### src/rtl/muldiv_ctrl_if.sv
// Handshake bundle between the CPU-side mul/div sequencer and the iterative
// multiply/divide unit: start/op/operands out, done strobe and result back.
interface muldiv_ctrl_if;
    logic        unit_start;
    logic [1:0]  unit_op;
    logic [31:0] unit_a;
    logic [31:0] unit_b;
    logic        unit_done;
    logic [31:0] unit_hi;
    logic [31:0] unit_lo;

    modport master (
        output unit_start,
        output unit_op,
        output unit_a,
        output unit_b,
        input  unit_done,
        input  unit_hi,
        input  unit_lo
    );

    modport slave (
        input  unit_start,
        input  unit_op,
        input  unit_a,
        input  unit_b,
        output unit_done,
        output unit_hi,
        output unit_lo
    );
endinterface

### src/rtl/muldiv_ctrl.sv
// MUL/MULTU/DIV/DIVU sequencer and HI/LO register owner: stalls fetch while the
// external iterative unit runs, then commits to HI/LO or to the GPR for MUL.
module muldiv_ctrl #(
    parameter int TIMEOUT = 64,
    parameter int CNT_W   = 7
) (
    input  logic                 clk,
    input  logic                 rst_n,
    input  logic                 op_mul,
    input  logic                 op_multu,
    input  logic                 op_div,
    input  logic                 op_divu,
    input  logic                 op_mthi,
    input  logic                 op_mtlo,
    input  logic                 op_mfhi,
    input  logic                 op_mflo,
    input  logic [31:0]          rs_data,
    input  logic [31:0]          rt_data,
    muldiv_ctrl_if.master        unit,
    output logic                 stall,
    output logic                 gpr_we,
    output logic [31:0]          gpr_wdata,
    output logic [31:0]          hi,
    output logic [31:0]          lo,
    output logic [31:0]          mf_data,
    output logic                 div_zero,
    output logic                 timeout_err
);

    localparam logic [1:0] OP_MUL   = 2'b00;
    localparam logic [1:0] OP_MULTU = 2'b01;
    localparam logic [1:0] OP_DIV   = 2'b10;
    localparam logic [1:0] OP_DIVU  = 2'b11;

    localparam logic [CNT_W-1:0] CNT_LAST = CNT_W'(TIMEOUT - 1);

    typedef enum logic [1:0] {
        IDLE = 2'd0,
        RUN  = 2'd1,
        WB   = 2'd2
    } state_t;

    state_t           state;
    state_t           state_next;
    logic [CNT_W-1:0] run_cnt;
    logic             start_req;
    logic [1:0]       sel_op;
    logic             dz_hit;
    logic             launch;
    logic             zero_div;
    logic             done_ok;
    logic             done_to;

    // When several decode flags collide, the divide forms win over multiplies.
    always_comb begin
        sel_op = OP_MUL;
        if (op_div) begin
            sel_op = OP_DIV;
        end else if (op_divu) begin
            sel_op = OP_DIVU;
        end else if (op_multu) begin
            sel_op = OP_MULTU;
        end
        start_req = op_mul | op_multu | op_div | op_divu;
        dz_hit    = (op_div | op_divu) && (rt_data == 32'd0);
    end

    always_ff @(posedge clk or negedge rst_n) begin
        if (!rst_n) begin
            state <= IDLE;
        end else begin
            state <= state_next;
        end
    end

    always_comb begin
        state_next = state;
        launch     = 1'b0;
        zero_div   = 1'b0;
        done_ok    = 1'b0;
        done_to    = 1'b0;
        case (state)
            IDLE: begin
                if (start_req) begin
                    if (dz_hit) begin
                        zero_div   = 1'b1;
                        state_next = WB;
                    end else begin
                        launch     = 1'b1;
                        state_next = RUN;
                    end
                end
            end
            RUN: begin
                // A done on the final allowed cycle still counts as success.
                if (unit.unit_done) begin
                    done_ok    = 1'b1;
                    state_next = WB;
                end else if (run_cnt == CNT_LAST) begin
                    done_to    = 1'b1;
                    state_next = WB;
                end
            end
            WB: begin
                state_next = IDLE;
            end
            default: begin
                state_next = IDLE;
            end
        endcase
    end

    assign stall = rst_n && (((state == IDLE) && start_req) || (state == RUN));

    always_ff @(posedge clk or negedge rst_n) begin
        if (!rst_n) begin
            unit.unit_start <= 1'b0;
            unit.unit_op    <= OP_MUL;
            unit.unit_a     <= 32'd0;
            unit.unit_b     <= 32'd0;
            run_cnt         <= '0;
            hi              <= 32'd0;
            lo              <= 32'd0;
            gpr_we          <= 1'b0;
            gpr_wdata       <= 32'd0;
            div_zero        <= 1'b0;
            timeout_err     <= 1'b0;
        end else begin
            unit.unit_start <= launch;
            gpr_we          <= done_ok && (unit.unit_op == OP_MUL);
            div_zero        <= zero_div;
            timeout_err     <= done_to;

            if (launch) begin
                unit.unit_op <= sel_op;
                unit.unit_a  <= rs_data;
                unit.unit_b  <= rt_data;
                run_cnt      <= '0;
            end else if (state == RUN) begin
                run_cnt <= run_cnt + CNT_W'(1);
            end

            if (done_ok) begin
                if (unit.unit_op == OP_MUL) begin
                    gpr_wdata <= unit.unit_lo;
                end else begin
                    hi <= unit.unit_hi;
                    lo <= unit.unit_lo;
                end
            end

            if (state == IDLE) begin
                if (op_mthi) begin
                    hi <= rs_data;
                end
                if (op_mtlo) begin
                    lo <= rs_data;
                end
            end
        end
    end

    always_comb begin
        mf_data = 32'd0;
        if (op_mfhi) begin
            mf_data = hi;
        end else if (op_mflo) begin
            mf_data = lo;
        end
    end

endmodule
### src/flat_wrapper.sv
// flat-port wrapper written by rule: the top's interface ports become plain ports
module muldiv_ctrl_flat 
#(
    parameter int TIMEOUT = 64,
    parameter int CNT_W   = 7
)
  (clk, rst_n, op_mul, op_multu, op_div, op_divu, op_mthi, op_mtlo, op_mfhi, op_mflo, rs_data, rt_data, stall, gpr_we, gpr_wdata, hi, lo, mf_data, div_zero, timeout_err, unit_unit_start, unit_unit_op, unit_unit_a, unit_unit_b, unit_unit_done, unit_unit_hi, unit_unit_lo);
  muldiv_ctrl_if unit_i ();
  input  logic clk;
  input  logic rst_n;
  input  logic op_mul;
  input  logic op_multu;
  input  logic op_div;
  input  logic op_divu;
  input  logic op_mthi;
  input  logic op_mtlo;
  input  logic op_mfhi;
  input  logic op_mflo;
  input  logic [31:0] rs_data;
  input  logic [31:0] rt_data;
  output logic stall;
  output logic gpr_we;
  output logic [31:0] gpr_wdata;
  output logic [31:0] hi;
  output logic [31:0] lo;
  output logic [31:0] mf_data;
  output logic div_zero;
  output logic timeout_err;
  output wire logic [$bits(unit_i.unit_start)-1:0] unit_unit_start;
  output wire logic [$bits(unit_i.unit_op)-1:0] unit_unit_op;
  output wire logic [$bits(unit_i.unit_a)-1:0] unit_unit_a;
  output wire logic [$bits(unit_i.unit_b)-1:0] unit_unit_b;
  input wire logic [$bits(unit_i.unit_done)-1:0] unit_unit_done;
  input wire logic [$bits(unit_i.unit_hi)-1:0] unit_unit_hi;
  input wire logic [$bits(unit_i.unit_lo)-1:0] unit_unit_lo;
  assign unit_unit_start = unit_i.unit_start;
  assign unit_unit_op = unit_i.unit_op;
  assign unit_unit_a = unit_i.unit_a;
  assign unit_unit_b = unit_i.unit_b;
  assign unit_i.unit_done = unit_unit_done;
  assign unit_i.unit_hi = unit_unit_hi;
  assign unit_i.unit_lo = unit_unit_lo;
  muldiv_ctrl #(.TIMEOUT(TIMEOUT), .CNT_W(CNT_W)) u_core (.clk(clk), .rst_n(rst_n), .op_mul(op_mul), .op_multu(op_multu), .op_div(op_div), .op_divu(op_divu), .op_mthi(op_mthi), .op_mtlo(op_mtlo), .op_mfhi(op_mfhi), .op_mflo(op_mflo), .rs_data(rs_data), .rt_data(rt_data), .unit(unit_i), .stall(stall), .gpr_we(gpr_we), .gpr_wdata(gpr_wdata), .hi(hi), .lo(lo), .mf_data(mf_data), .div_zero(div_zero), .timeout_err(timeout_err));
endmodule
### config.mk
export PLATFORM = ihp-sg13g2
export DESIGN_NAME = muldiv_ctrl_flat
export DESIGN_NICKNAME = d
export VERILOG_FILES = /design/src/rtl/muldiv_ctrl_if.sv /design/src/rtl/muldiv_ctrl.sv /design/src/flat_wrapper.sv
export SDC_FILE = /design/constraint.sdc
export NUM_CORES = 1
export LEC_CHECK = 0
export BUFFER_PORTS_ARGS = -buffer_cell sg13g2_buf_2
export CELL_PAD_IN_SITES_DETAIL_PLACEMENT = 1
export CELL_PAD_IN_SITES_GLOBAL_PLACEMENT = 2
export CORE_AREA = 18 18 228 231
export DETAILED_ROUTE_END_ITERATION = 7
export DIE_AREA = 0 0 246 249
export PLACE_DENSITY_LB_ADDON = 0.1
export SYNTH_ARGS = -nofsm -noshare
export SYNTH_HDL_FRONTEND = slang
export SYNTH_SLANG_ARGS = --single-unit
### constraint.sdc
create_clock -name clk -period 1.6 [get_ports clk]
set_clock_uncertainty 0.05 [all_clocks]
set_input_delay 0.16 -clock clk [delete_from_list [all_inputs] [get_ports clk]]
set_output_delay 0.16 -clock clk [all_outputs]
set_load 0.05 [all_outputs]
Word level (Yosys, flattened, before mapping) --
Index checks and enable logic that the tools add are counted.
Storage, ports and cells: register bits after elaboration 175, output and inout bits 199
Operators by class: add/subtract/negate cells 1, equal/unequal tests 4, multiplexer cells 31, bitwise operators 4, reductions and logical operators 11
Operators with widths (count):
- two-way mux 32 bit | 10
- logical NOT 32 bit | 1
- two-way mux 7 bit | 2
- two-way mux 1 bit | 12
- two-way mux 2 bit | 6
- adder 7 x 1 -> 7 bit (second input constant) | 1
- equality test 7 x 6 -> 1 bit (second input constant) | 1
- logical AND 1 bit | 4
- logical NOT 2 bit | 2
- bitwise OR 1 bit | 4
- one-hot mux 2 bit (2 select lines) | 1
- AND reduction 2 bit | 2
- != test 3 x 2 -> 1 bit (second input constant) | 1
- equality test 2 x 1 -> 1 bit (second input constant) | 1
- != test 2 x 1 -> 1 bit (second input constant) | 1
- nonzero test 2 bit | 1
- logical OR 1 bit | 1

Longest topological paths before layout --
Gate-level depths: netlist (run 1).
depth in word-level cells 6, depth in mapped cells 8

Least setup slack after synthesis (run 1) --
OpenSTA, ideal clock, no wires.
path type input port to flip-flop, start point in rt_data[2], end point reg u_core.unit.unit_a[23] (netlist name), setup time 0.123 ns, data arrival time 1.189 ns, setup slack 0.237 ns, cell stages on the path 8, path buffers 3, path through nor4_1 > nand4_1 > nor4_2 > nand3b_1 > buf_8 > buf_16 > buf_16 > mux2_1
On the way: cells in the longest elaborated chain, start to end 5
RTL lines:
- from (decl) | RTL line flat_wrapper.sv:20 | input logic [31:0] rt_data;
- logical NOT 32 bit | RTL line muldiv_ctrl.sv:65 | dz_hit = (op_div | op_divu) && (rt_data == 32'd0);
- logical AND 1 bit | RTL line muldiv_ctrl.sv:65
- two-way mux 1 bit | RTL line muldiv_ctrl.sv:85 | if (dz_hit) begin
- two-way mux 1 bit | RTL line muldiv_ctrl.sv:84 | if (start_req) begin
- two-way mux 1 bit | RTL line muldiv_ctrl.sv:82 | case (state)
Every way passes these cells. A chain may end at the register's enable or synchronous reset.

Final worst setup path (run 1) --
start point in unit_unit_done, end point reg u_core.lo[7]
On the way: cells in the longest elaborated chain, start to end 5
RTL lines:
- from (decl) | RTL line flat_wrapper.sv:33 | input wire logic [$bits(unit_i.unit_done)-1:0] unit_unit_done;
- two-way mux 1 bit * | RTL line muldiv_ctrl.sv:96 | if (unit.unit_done) begin
- two-way mux 1 bit * | RTL line muldiv_ctrl.sv:82
- two-way mux 32 bit * | RTL line muldiv_ctrl.sv:143 | if (done_ok) begin
- two-way mux 32 bit | RTL line muldiv_ctrl.sv:156 | if (op_mtlo) begin
- two-way mux 32 bit * | RTL line muldiv_ctrl.sv:152 | if (state == IDLE) begin
- to (signal assigned) | RTL line muldiv_ctrl.sv:148 | lo <= unit.unit_lo;
- to (signal assigned) | RTL line muldiv_ctrl.sv:157 | lo <= rs_data;
- to (decl) | RTL line muldiv_ctrl.sv:24 | output logic [31:0] lo,
Mark *: on every way between the ends. The rest lies on a longest branch, timed or not.

==> results of run 1 <==
report_power, final:
part           internal, W  switching, W
clock              0.00299       0.00146
sequential         0.00879      0.000862
combinational      0.00363       0.00617
total               0.0154       0.00849
final timing paths:
check | end | cells after the start
max | u_core.lo[7]$_DFF_PN0_ | 8
min reg2reg | u_core.lo[26]$_DFF_PN0_ | 2
max in group asynchronous | u_core.lo[20]$_DFF_PN0_ | 3
min in group asynchronous | u_core.gpr_wdata[28]$_DFFE_PN0P_ | 1
max reg2reg | u_core.lo[7]$_DFF_PN0_ | 6
min | u_core.hi[25]$_DFF_PN0_ | 3
flip-flops by register name, indices dropped and copies added, names as in the netlist:
register	count
u_core.div_zero	1
u_core.gpr_wdata	32
u_core.gpr_we	1
u_core.hi	32
u_core.lo	32
u_core.run_cnt	7
u_core.state	2
u_core.timeout_err	1
u_core.unit.unit_a	32
u_core.unit.unit_b	32
u_core.unit.unit_op	2
u_core.unit.unit_start	1
final cells by class:
cell class                 count  area [um2]  share of cell area
clock inverter                15        81.6             0.00380
inverter                      28         154             0.00718
timing repair buffer         563        6020               0.280
multi-input combinational    407        5150               0.240
clock buffer                  49        1500              0.0700
sequential                   175        8570               0.399
layer usage:
layer / track usage / share of wire / up-vias
Metal1: - / - / 3575
Metal2: 0.218 / 0.52 / 3238
Metal3: 0.157 / 0.47 / 30
Metal4: 0 / 0.0044 / 0
Metal5: 0 / 0 / -
what timing repair did:
action / in CTS / in global routing
setup endpoints to repair: 0 / 59
resized for setup: 0 / 8
setup buffers: 0 / 0
hold buffers: 118 / 1
endpoints found under the hold margin: 164 / 1
worst min-delay path, cell delays in order:
cell and delay (ps):
buf_2 50, mux2_1 80, mux2_1 80
kinds of logic after synthesis:
logic type	Yosys count	synth area share
DFF	175	0.595
and+or+nand+nor	168	0.0927
muxes	160	0.202
xor gates and xnor gates	6	0.00605
buffers and inverters	70	0.0503
AOI/OAI and AO/OA	73	0.0534
cells in the mapped netlist (2+ instances only):
library cell	number	area, um2
mux2_1	156	2830
buf_4	2	29.0
mux2_2	4	79.8
a221oi_1	11	160
xnor2_1	4	58.1
a21o_1	2	25.4
buf_16	5	227
a21oi_1	2	18.1
a22oi_1	22	239
nor2_1	26	189
xor2_1	2	29.0
buf_2	6	54.4
buf_8	3	70.8
nand2_1	115	835
nor4_1	10	109
or4_2	2	32.7
dfrbpq_1	175	8570
nand3b_1	2	25.4
nor3_1	4	36.3
o21ai_1	36	327
inv_1	27	147
buf_1	26	189
and2_1	3	27.2
through the flow:
| stage | instances | total power, W | hold WS, ps |
|---|---|---|---|
| 4_1_cts | 1236 | 0.0241 | 0.211 |
| 3_3_place_gp | 1054 | 0.0193 | 240 |
| 6_report | 1237 | 0.0239 | 21.2 |
| 5_1_grt | 1237 | 0.0249 | 2.73 |
| 2_1_floorplan | 652 | 0.0163 | 169 |
| 3_5_place_dp | 1054 | 0.0193 | 246 |
layout by cell type, fill, tap and decap left out, types with 9 or more instances in the layout:
cell,count
nand2_1,115
buf_8,41
buf_4,9
nor2_1,25
dlygate4sd3_1,119
buf_1,63
inv_1,42
a221oi_1,11
mux2_1,156
buf_16,16
dfrbpq_1,175
a22oi_1,22
buf_2,364
o21ai_1,36
==> flow_metrics.tcl, run 1 <==
set metrics [dict create \
    drt_wl_total_um 43200 \
    clk_pin_slew_ps 30 \
    cts_buffer_depth 3 \
    via_count 6843 \
    initial_core_util 0.324 \
    report.final.slew_viol_count 0 \
    coreArea_um2 44400 \
    cp_max_fo 8 \
    synth-main-ff-cell "dfrbpq_1" \
    syn-mean-instance-area_um2 22.1 \
    worstHoldStart "unit_unit_hi[25]" \
    gp_congestion 0.581 \
    grt.total_usage 0.0922 \
    ys_ff_latch 175 \
    cp_data_arrival_time_ps 1730 \
    num_antenna_cells 0 \
    syn_nets 791 \
    slowest_delay_ps 420 \
    r2r-start "u_core.state[1]$_DFFE_PN0P_" \
    grt_max_degree 17 \
    htreeDepth 5 \
    post-route-period-util 0.952 \
    grt_pass1_vias 7921 \
    fp.dieW_um 246 \
    wl_metal2_um 22600 \
    final_nets 1363 \
    hold_class "in2reg" \
    setup_viol 0 \
    setup_ws_ps 76.8 \
    cp_common_cell "buf_2" \
    finalInstanceArea_um2 21500 \
    cp-end-kind "register" \
    drtIter0Drc 200 \
    fp-row-count 56 \
    p_leak_nw 1520 \
    cp-start-kind "input pin" \
    drive_above_1_share 0.361 \
    powerDensity_nw_per_um2 1110 \
    routed-wl-metal4_um 190 \
    dp_hpwl_um 33800 \
    required_ps 1810 \
    viasPerCell 5.53 \
    tap-cell-count 0 \
    violations "max-fanout violations" \
    slew_headroom 0.904 \
    clock-sinks 175 \
    yosys_warnings 1 \
    critPathTopFamily "buffers and inverters" \
    irDropWorstVdd_uv 22100 \
    fmax_ghz 0.657 \
    place_area_um2 17900 \
    die_area_um2 61300 \
    ant_nets 0 \
    cts_buffers 49 \
    cts_tree "done" \
    r2r_slack_ps 110 \
    fillers 2827 \
    tightest_slew_ps 242 \
    period_needed_ps 1520 \
    grt-ovfl-total 0 \
    wl_metal3_um 20400 \
    netlist_area_um2 14400 \
    yosysSeqAreaShare 0.595 \
    path_buf_inv 5 \
    io_pins 338 \
    hold_viol 0 \
    rsz0062_at_grt "false" \
    cp_cell_sequence "dlygate4sd3_1 -> buf_2 -> nand3b_1 -> a21oi_2 -> buf_2 -> buf_2 -> a221oi_1 -> dlygate4sd3_1" \
    preCtsSetupSlack_ps 12.5 \
    finalSetupTns_ps 0 \
    grt_pass1_wl_um 63200 \
    startpoint "unit_unit_done" \
    status "complete, but fails checks" \
    maxCapViolations 0 \
    areaGrowthSynthToFinish_pct 49.2 \
    crit_type "in2reg" \
    cts_root_buffer "buf_8" \
    clock_latency_ps 370 \
    antenna_found_initial 0 \
    die_y_um 249 \
    drv_fanout 1 \
    cpMaxStageDelayCell "dlygate4sd3_1" \
    drc 0 \
    io_buffer_count 337 \
    synth_cells 652 \
    post-route-util 0.484 \
    synth_cell_types 30 \
    routedWlPerCell_um 35.0 \
    dr.pass1.iters 4 \
]
(Power assumes the default switching activity.)
==> run 2: changes to the inputs <==
- clock period: 1.6 -> 1.7 ns (I/O delays scaled with it)
==> run 2 against run 1 <==
  * The flow still finishes with violations (max-fanout violations)
  * Via count down 0.16%
  * First-iteration DRC count down 4.5%
  * Utilization decreased by 0.63 points
  * Sequential share of layout area grew 0.53 points
  * Wire length increased by 0.48%
  * Clock-buffer cell count stayed put
  * Cell count shrank 0.65%
  * Hold slack worse by 2.3 ps
  * Die area unchanged
  * Global-route usage grew 0.15 points
  * Non-clock buffer count fell by 8
  * Critical endpoint is now u_core.unit.unit_b[22]$_DFFE_PN0P_
==> flow_metrics.tcl, run 2 (synthesized netlist as in run 1, its figures left out) <==
set metrics [dict create \
    status "complete, but fails checks" \
    violations "max-fanout violations" \
    final_common_cell "buf_2" \
    ant_nets 0 \
    drv_fanout 1 \
    areaGrowthSynthToFinish_pct 47.3 \
    die_y_um 249 \
    drt_wl_total_um 43400 \
    via_count 6832 \
    clock_latency_ps 370 \
    fp.dieW_um 246 \
    dp_hpwl_um 34200 \
    whs_ps 18.9 \
    num_antenna_cells 0 \
    cp-start-kind "input pin" \
    report.final.slew_viol_count 0 \
    drtIter0Drc 191 \
    tap-cell-count 0 \
    routed-wl-metal4_um 294 \
    antenna_found_initial 0 \
    drc 0 \
    hold_viol 0 \
    cts_tree "done" \
    initial_core_util 0.324 \
    cp_cell_sequence "dlygate4sd3_1 -> buf_2 -> nor4_1 -> nand4_1 -> nor4_2 -> nand3b_1 -> buf_2 -> buf_2 -> mux2_1" \
    powerDensity_nw_per_um2 1060 \
    cts_buffer_depth 3 \
    clock-sinks 175 \
    final_nets 1355 \
    grt.total_usage 0.0936 \
    tightest_slew_ps 266 \
    cts_buffers 49 \
    htreeDepth 5 \
    finalSetupTns_ps 0 \
    period_needed_ps 1610 \
    die_area_um2 61300 \
    viasPerCell 5.56 \
    min_path_cells 2 \
    drive_above_1_share 0.349 \
    layout_common_cells "buf_2, dfrbpq_1, mux2_1" \
    wl_metal2_um 22300 \
    cp_max_fo 8 \
    r2r_cells 6 \
    cts_root_buffer "buf_8" \
    dr.pass1.iters 4 \
    grt_pass1_vias 7957 \
    cp-end-kind "register" \
    routedWlPerCell_um 35.4 \
    p_leak_nw 1530 \
    slew_headroom 0.894 \
    clk_pin_slew_ps 30 \
    irDropWorstVdd_uv 35000 \
    grt_pass1_wl_um 63900 \
    required_ps 1900 \
    cp_common_cell "buf_2" \
    io_pins 338 \
    fp-row-count 56 \
    fmax_ghz 0.622 \
    hold_class "in2reg" \
    io_buffer_count 337 \
    grt-ovfl-total 0 \
    coreArea_um2 44400 \
    p_total_w 0.0224 \
    cpMaxStageDelayCell "dlygate4sd3_1" \
    crit_type "in2reg" \
    cp_data_arrival_time_ps 1810 \
    slowest_delay_ps 370 \
    grt_max_degree 17 \
    maxCapViolations 0 \
    wl_metal3_um 20800 \
    gp_congestion 0.584 \
    setup_viol 0 \
    post-route-period-util 0.946 \
]
run 2: final cells by class:
class                   instances  area [um2]
clock buffers                  49        1500
flip-flops and latches        175        8570
clock inverters                15        81.6
multi-input cells             407        5110
inverters                      28         154
repair buffers                555        5790
fillers                      2873       23200
run 2: worst paths after layout:
check | slack [ps] | to | start
max | 90 | u_core.unit.unit_b[22]$_DFFE_PN0P_ | rt_data[31]
min in group asynchronous | 210 | u_core.gpr_wdata[4]$_DFFE_PN0P_ | rst_n
min reg2reg | 250 | u_core.lo[24]$_DFF_PN0_ | u_core.lo[24]$_DFF_PN0_
max in group asynchronous | 980 | u_core.hi[17]$_DFF_PN0_ | rst_n
min | 20 | u_core.unit.unit_a[31]$_DFFE_PN0P_ | rs_data[31]
max reg2reg | 110 | u_core.lo[21]$_DFF_PN0_ | u_core.state[0]$_DFFE_PN0P_
run 2: repair_timing:
item	4_1_cts	5_1_grt
endpoints found under the hold margin	162	0
setup buffers	0	1
hold buffers	108	0
resized for setup	0	3
setup endpoints to repair	0	6
run 2: metal layers:
metal | vias up | GRT usage | share of wire
Metal1 | 3549 | - | -
Metal2 | 3245 | 0.223 | 0.51
Metal3 | 38 | 0.158 | 0.48
Metal4 | 0 | 0 | 0.0068
Metal5 | - | 0 | 0
run 2: worst max-delay path, delay by kind of cell:
kind | cells | cell delay (ps)
multiplexers | 1 | 170
AND/OR/NAND/NOR | 4 | 700
buffers and inverters | 4 | 760
run 2: metrics by stage:
stage / cells / worst slack, ps / utilization / area, um2
6_report: 1229 / 91.9 / 0.478 / 21200
5_1_grt: 1229 / -23.5 / 0.478 / 21200
4_1_cts: 1228 / 8.17 / 0.477 / 21200
3_5_place_dp: 1056 / 70.4 / 0.402 / 17800
3_3_place_gp: 1055 / 119 / 0.402 / 17800
2_1_floorplan: 652 / 327 / - / 14400
run 2: power breakdown:
part | total [W] | internal [W] | switching (W)
Clock | 0.00420 | 0.00282 | 0.00138
Sequential | 0.00910 | 0.00827 | 0.000830
Combinational | 0.00912 | 0.00333 | 0.00578
==> run 3: changes to the inputs <==
- CELL_PAD_IN_SITES_DETAIL_PLACEMENT: 1 -> unset
- CELL_PAD_IN_SITES_GLOBAL_PLACEMENT: 2 -> unset
- CORE_AREA: 18 18 228 231 -> 18 18 222 225
- DIE_AREA: 0 0 246 249 -> 0 0 240 243
- PLACE_DENSITY_LB_ADDON: 0.1 -> unset
==> run 3 against run 2 <==
  * The run still ends with max-fanout violations unresolved
  * Wire length is 2.8% lower
  * Power up 0.62%
  * Combinational power grew 0.8%
  * Final area increased by 0.16%
  * Critical path depth did not move
  * First-iteration DRC count up 42%
  * Largest cell class unchanged
==> flow_metrics.tcl, run 3 (synthesized netlist as in run 1, its figures left out) <==
set metrics [dict create \
    cts_buffer_depth 3 \
    r2r-start "u_core.state[1]$_DFFE_PN0P_" \
    drc 0 \
    cp-end-kind "register" \
    io_pins 338 \
    cts_root_buffer "buf_8" \
    worstHoldStart "unit_unit_hi[1]" \
    dp_hpwl_um 31500 \
    routedWlPerCell_um 34.6 \
    cts_buffers 49 \
    grt-ovfl-total 0 \
    routed.top_layer "Metal4" \
    r2r_slack_ps 120 \
    cts_tree "done" \
    drive_above_1_share 0.349 \
    p_total_w 0.0226 \
    violations "max-fanout violations" \
    wl_metal2_um 22600 \
    grt_max_degree 17 \
    drt_wl_total_um 42200 \
    wl_metal3_um 18900 \
    cp_common_cell "dlygate4sd3_1" \
    dr.pass1.iters 5 \
    grt_pass1_wl_um 60900 \
    cpMaxStageDelayCell "dlygate4sd3_1" \
    die_area_um2 58300 \
    fp.dieW_um 240 \
    num_antenna_cells 0 \
    io_buffer_count 337 \
    period_needed_ps 1580 \
    ff_latch_area_um2 8570 \
    report.final.slew_viol_count 0 \
    cp.depth 9 \
    clk_pin_slew_ps 30 \
    maxCapViolations 0 \
    clock_latency_ps 370 \
    grt.total_usage 0.0938 \
    irDropWorstVdd_uv 30500 \
    startpoint "unit_unit_done" \
    cp_cell_sequence "dlygate4sd3_1 -> buf_2 -> nand3b_1 -> a21oi_1 -> buf_8 -> buf_1 -> a22oi_1 -> dlygate4sd3_1 -> nand2_1" \
    die_y_um 243 \
    clock-sinks 175 \
    areaGrowthSynthToFinish_pct 47.5 \
    finalSetupTns_ps 0 \
    crit_type "in2reg" \
    tightest_slew_ps 286 \
    hold_class "in2reg" \
    ant_nets 0 \
    critPathTopFamily "buffers and inverters" \
    grt_pass1_vias 7630 \
    htreeDepth 5 \
    slew_headroom 0.886 \
    final_common_cell "buf_2" \
    via_count 7019 \
    final_nets 1348 \
    fillers 2193 \
    drv_fanout 1 \
    fmax_ghz 0.632 \
    cp_data_arrival_time_ps 1790 \
    gp_congestion 0.581 \
    drtIter0Drc 271 \
    initial_core_util 0.347 \
    p_leak_nw 1470 \
    finalInstanceArea_um2 21200 \
    tap-cell-count 0 \
    layout_common_cells "buf_2, dfrbpq_1, mux2_1" \
    setup_ws_ps 118 \
    cp_max_fo 8 \
    powerDensity_nw_per_um2 1060 \
    path_buf_inv 5 \
    viasPerCell 5.74 \
    whs_ps 25.0 \
    slowest_delay_ps 410 \
    cp-start-kind "input pin" \
    status "complete, but fails checks" \
    min_path_cells 3 \
    rsz0062_at_grt "false" \
    post-route-period-util 0.931 \
    setup_viol 0 \
    coreArea_um2 41500 \
    preCtsSetupSlack_ps 45.9 \
    place_area_um2 17800 \
    antenna_found_initial 0 \
    hold_viol 0 \
    required_ps 1900 \
    r2r_cells 7 \
    routed-wl-metal4_um 755 \
    multi_input_area_um2 5120 \
    fp-row-count 54 \
]
## run 3: cell count changes in the layout (fill, tap and decap cells not counted), sizes merged
cell         before  now
buf             496  485
dlygate4sd3     108  112
## run 3: metrics by stage
step,instances,util
2_1_floorplan,652,-
3_3_place_gp,1043,0.428
3_5_place_dp,1043,0.428
4_1_cts,1215,0.509
5_1_grt,1222,0.511
6_report,1222,0.511
## run 3: repair_timing
| action | 4_1_cts | 5_1_grt |
|---|---|---|
| hold buffers | 108 | 4 |
| endpoints found under the setup margin | 0 | 30 |
| hold endpoints to repair | 164 | 4 |
| setup buffers | 0 | 3 |
| resized for setup | 0 | 5 |
## run 3: final cells by class
cell class | count | share of cell area
inverters | 28 | 0.00726
clock inverters | 15 | 0.00384
flip-flops and latches | 175 | 0.404
repair buffers | 548 | 0.273
clock buffers | 49 | 0.0708
multi-input cells | 407 | 0.241
## run 3: worst register-to-register path: cells and delay by family, from the launching register on
family / cells / stage delay, ps
AND/OR/NAND/NOR: 2 / 190
buffers and inverters: 3 / 750
flip-flops: 1 / 220
AO/OA/AOI/OAI: 2 / 260
## run 3: worst paths after layout
| check | end |
|---|---|
| worst max-delay path | u_core.lo[12]$_DFF_PN0_ |
| worst min-delay path | u_core.hi[1]$_DFF_PN0_ |
| worst max register to register | u_core.lo[12]$_DFF_PN0_ |
| worst min register to register | u_core.lo[25]$_DFF_PN0_ |
| max in group asynchronous | u_core.lo[3]$_DFF_PN0_ |
| min in group asynchronous | u_core.unit.unit_a[27]$_DFFE_PN0P_ |
## run 3: power by group
part           internal, W  switching [W]
combinational      0.00344        0.00575
sequential         0.00827       0.000876
clock              0.00282        0.00140
total               0.0145        0.00802
## run 3: routing by layer
layer,vias up,global-route usage
Metal5,-,0
Metal4,0,0.00274
Metal3,116,0.150
Metal1,3534,-
Metal2,3369,0.232
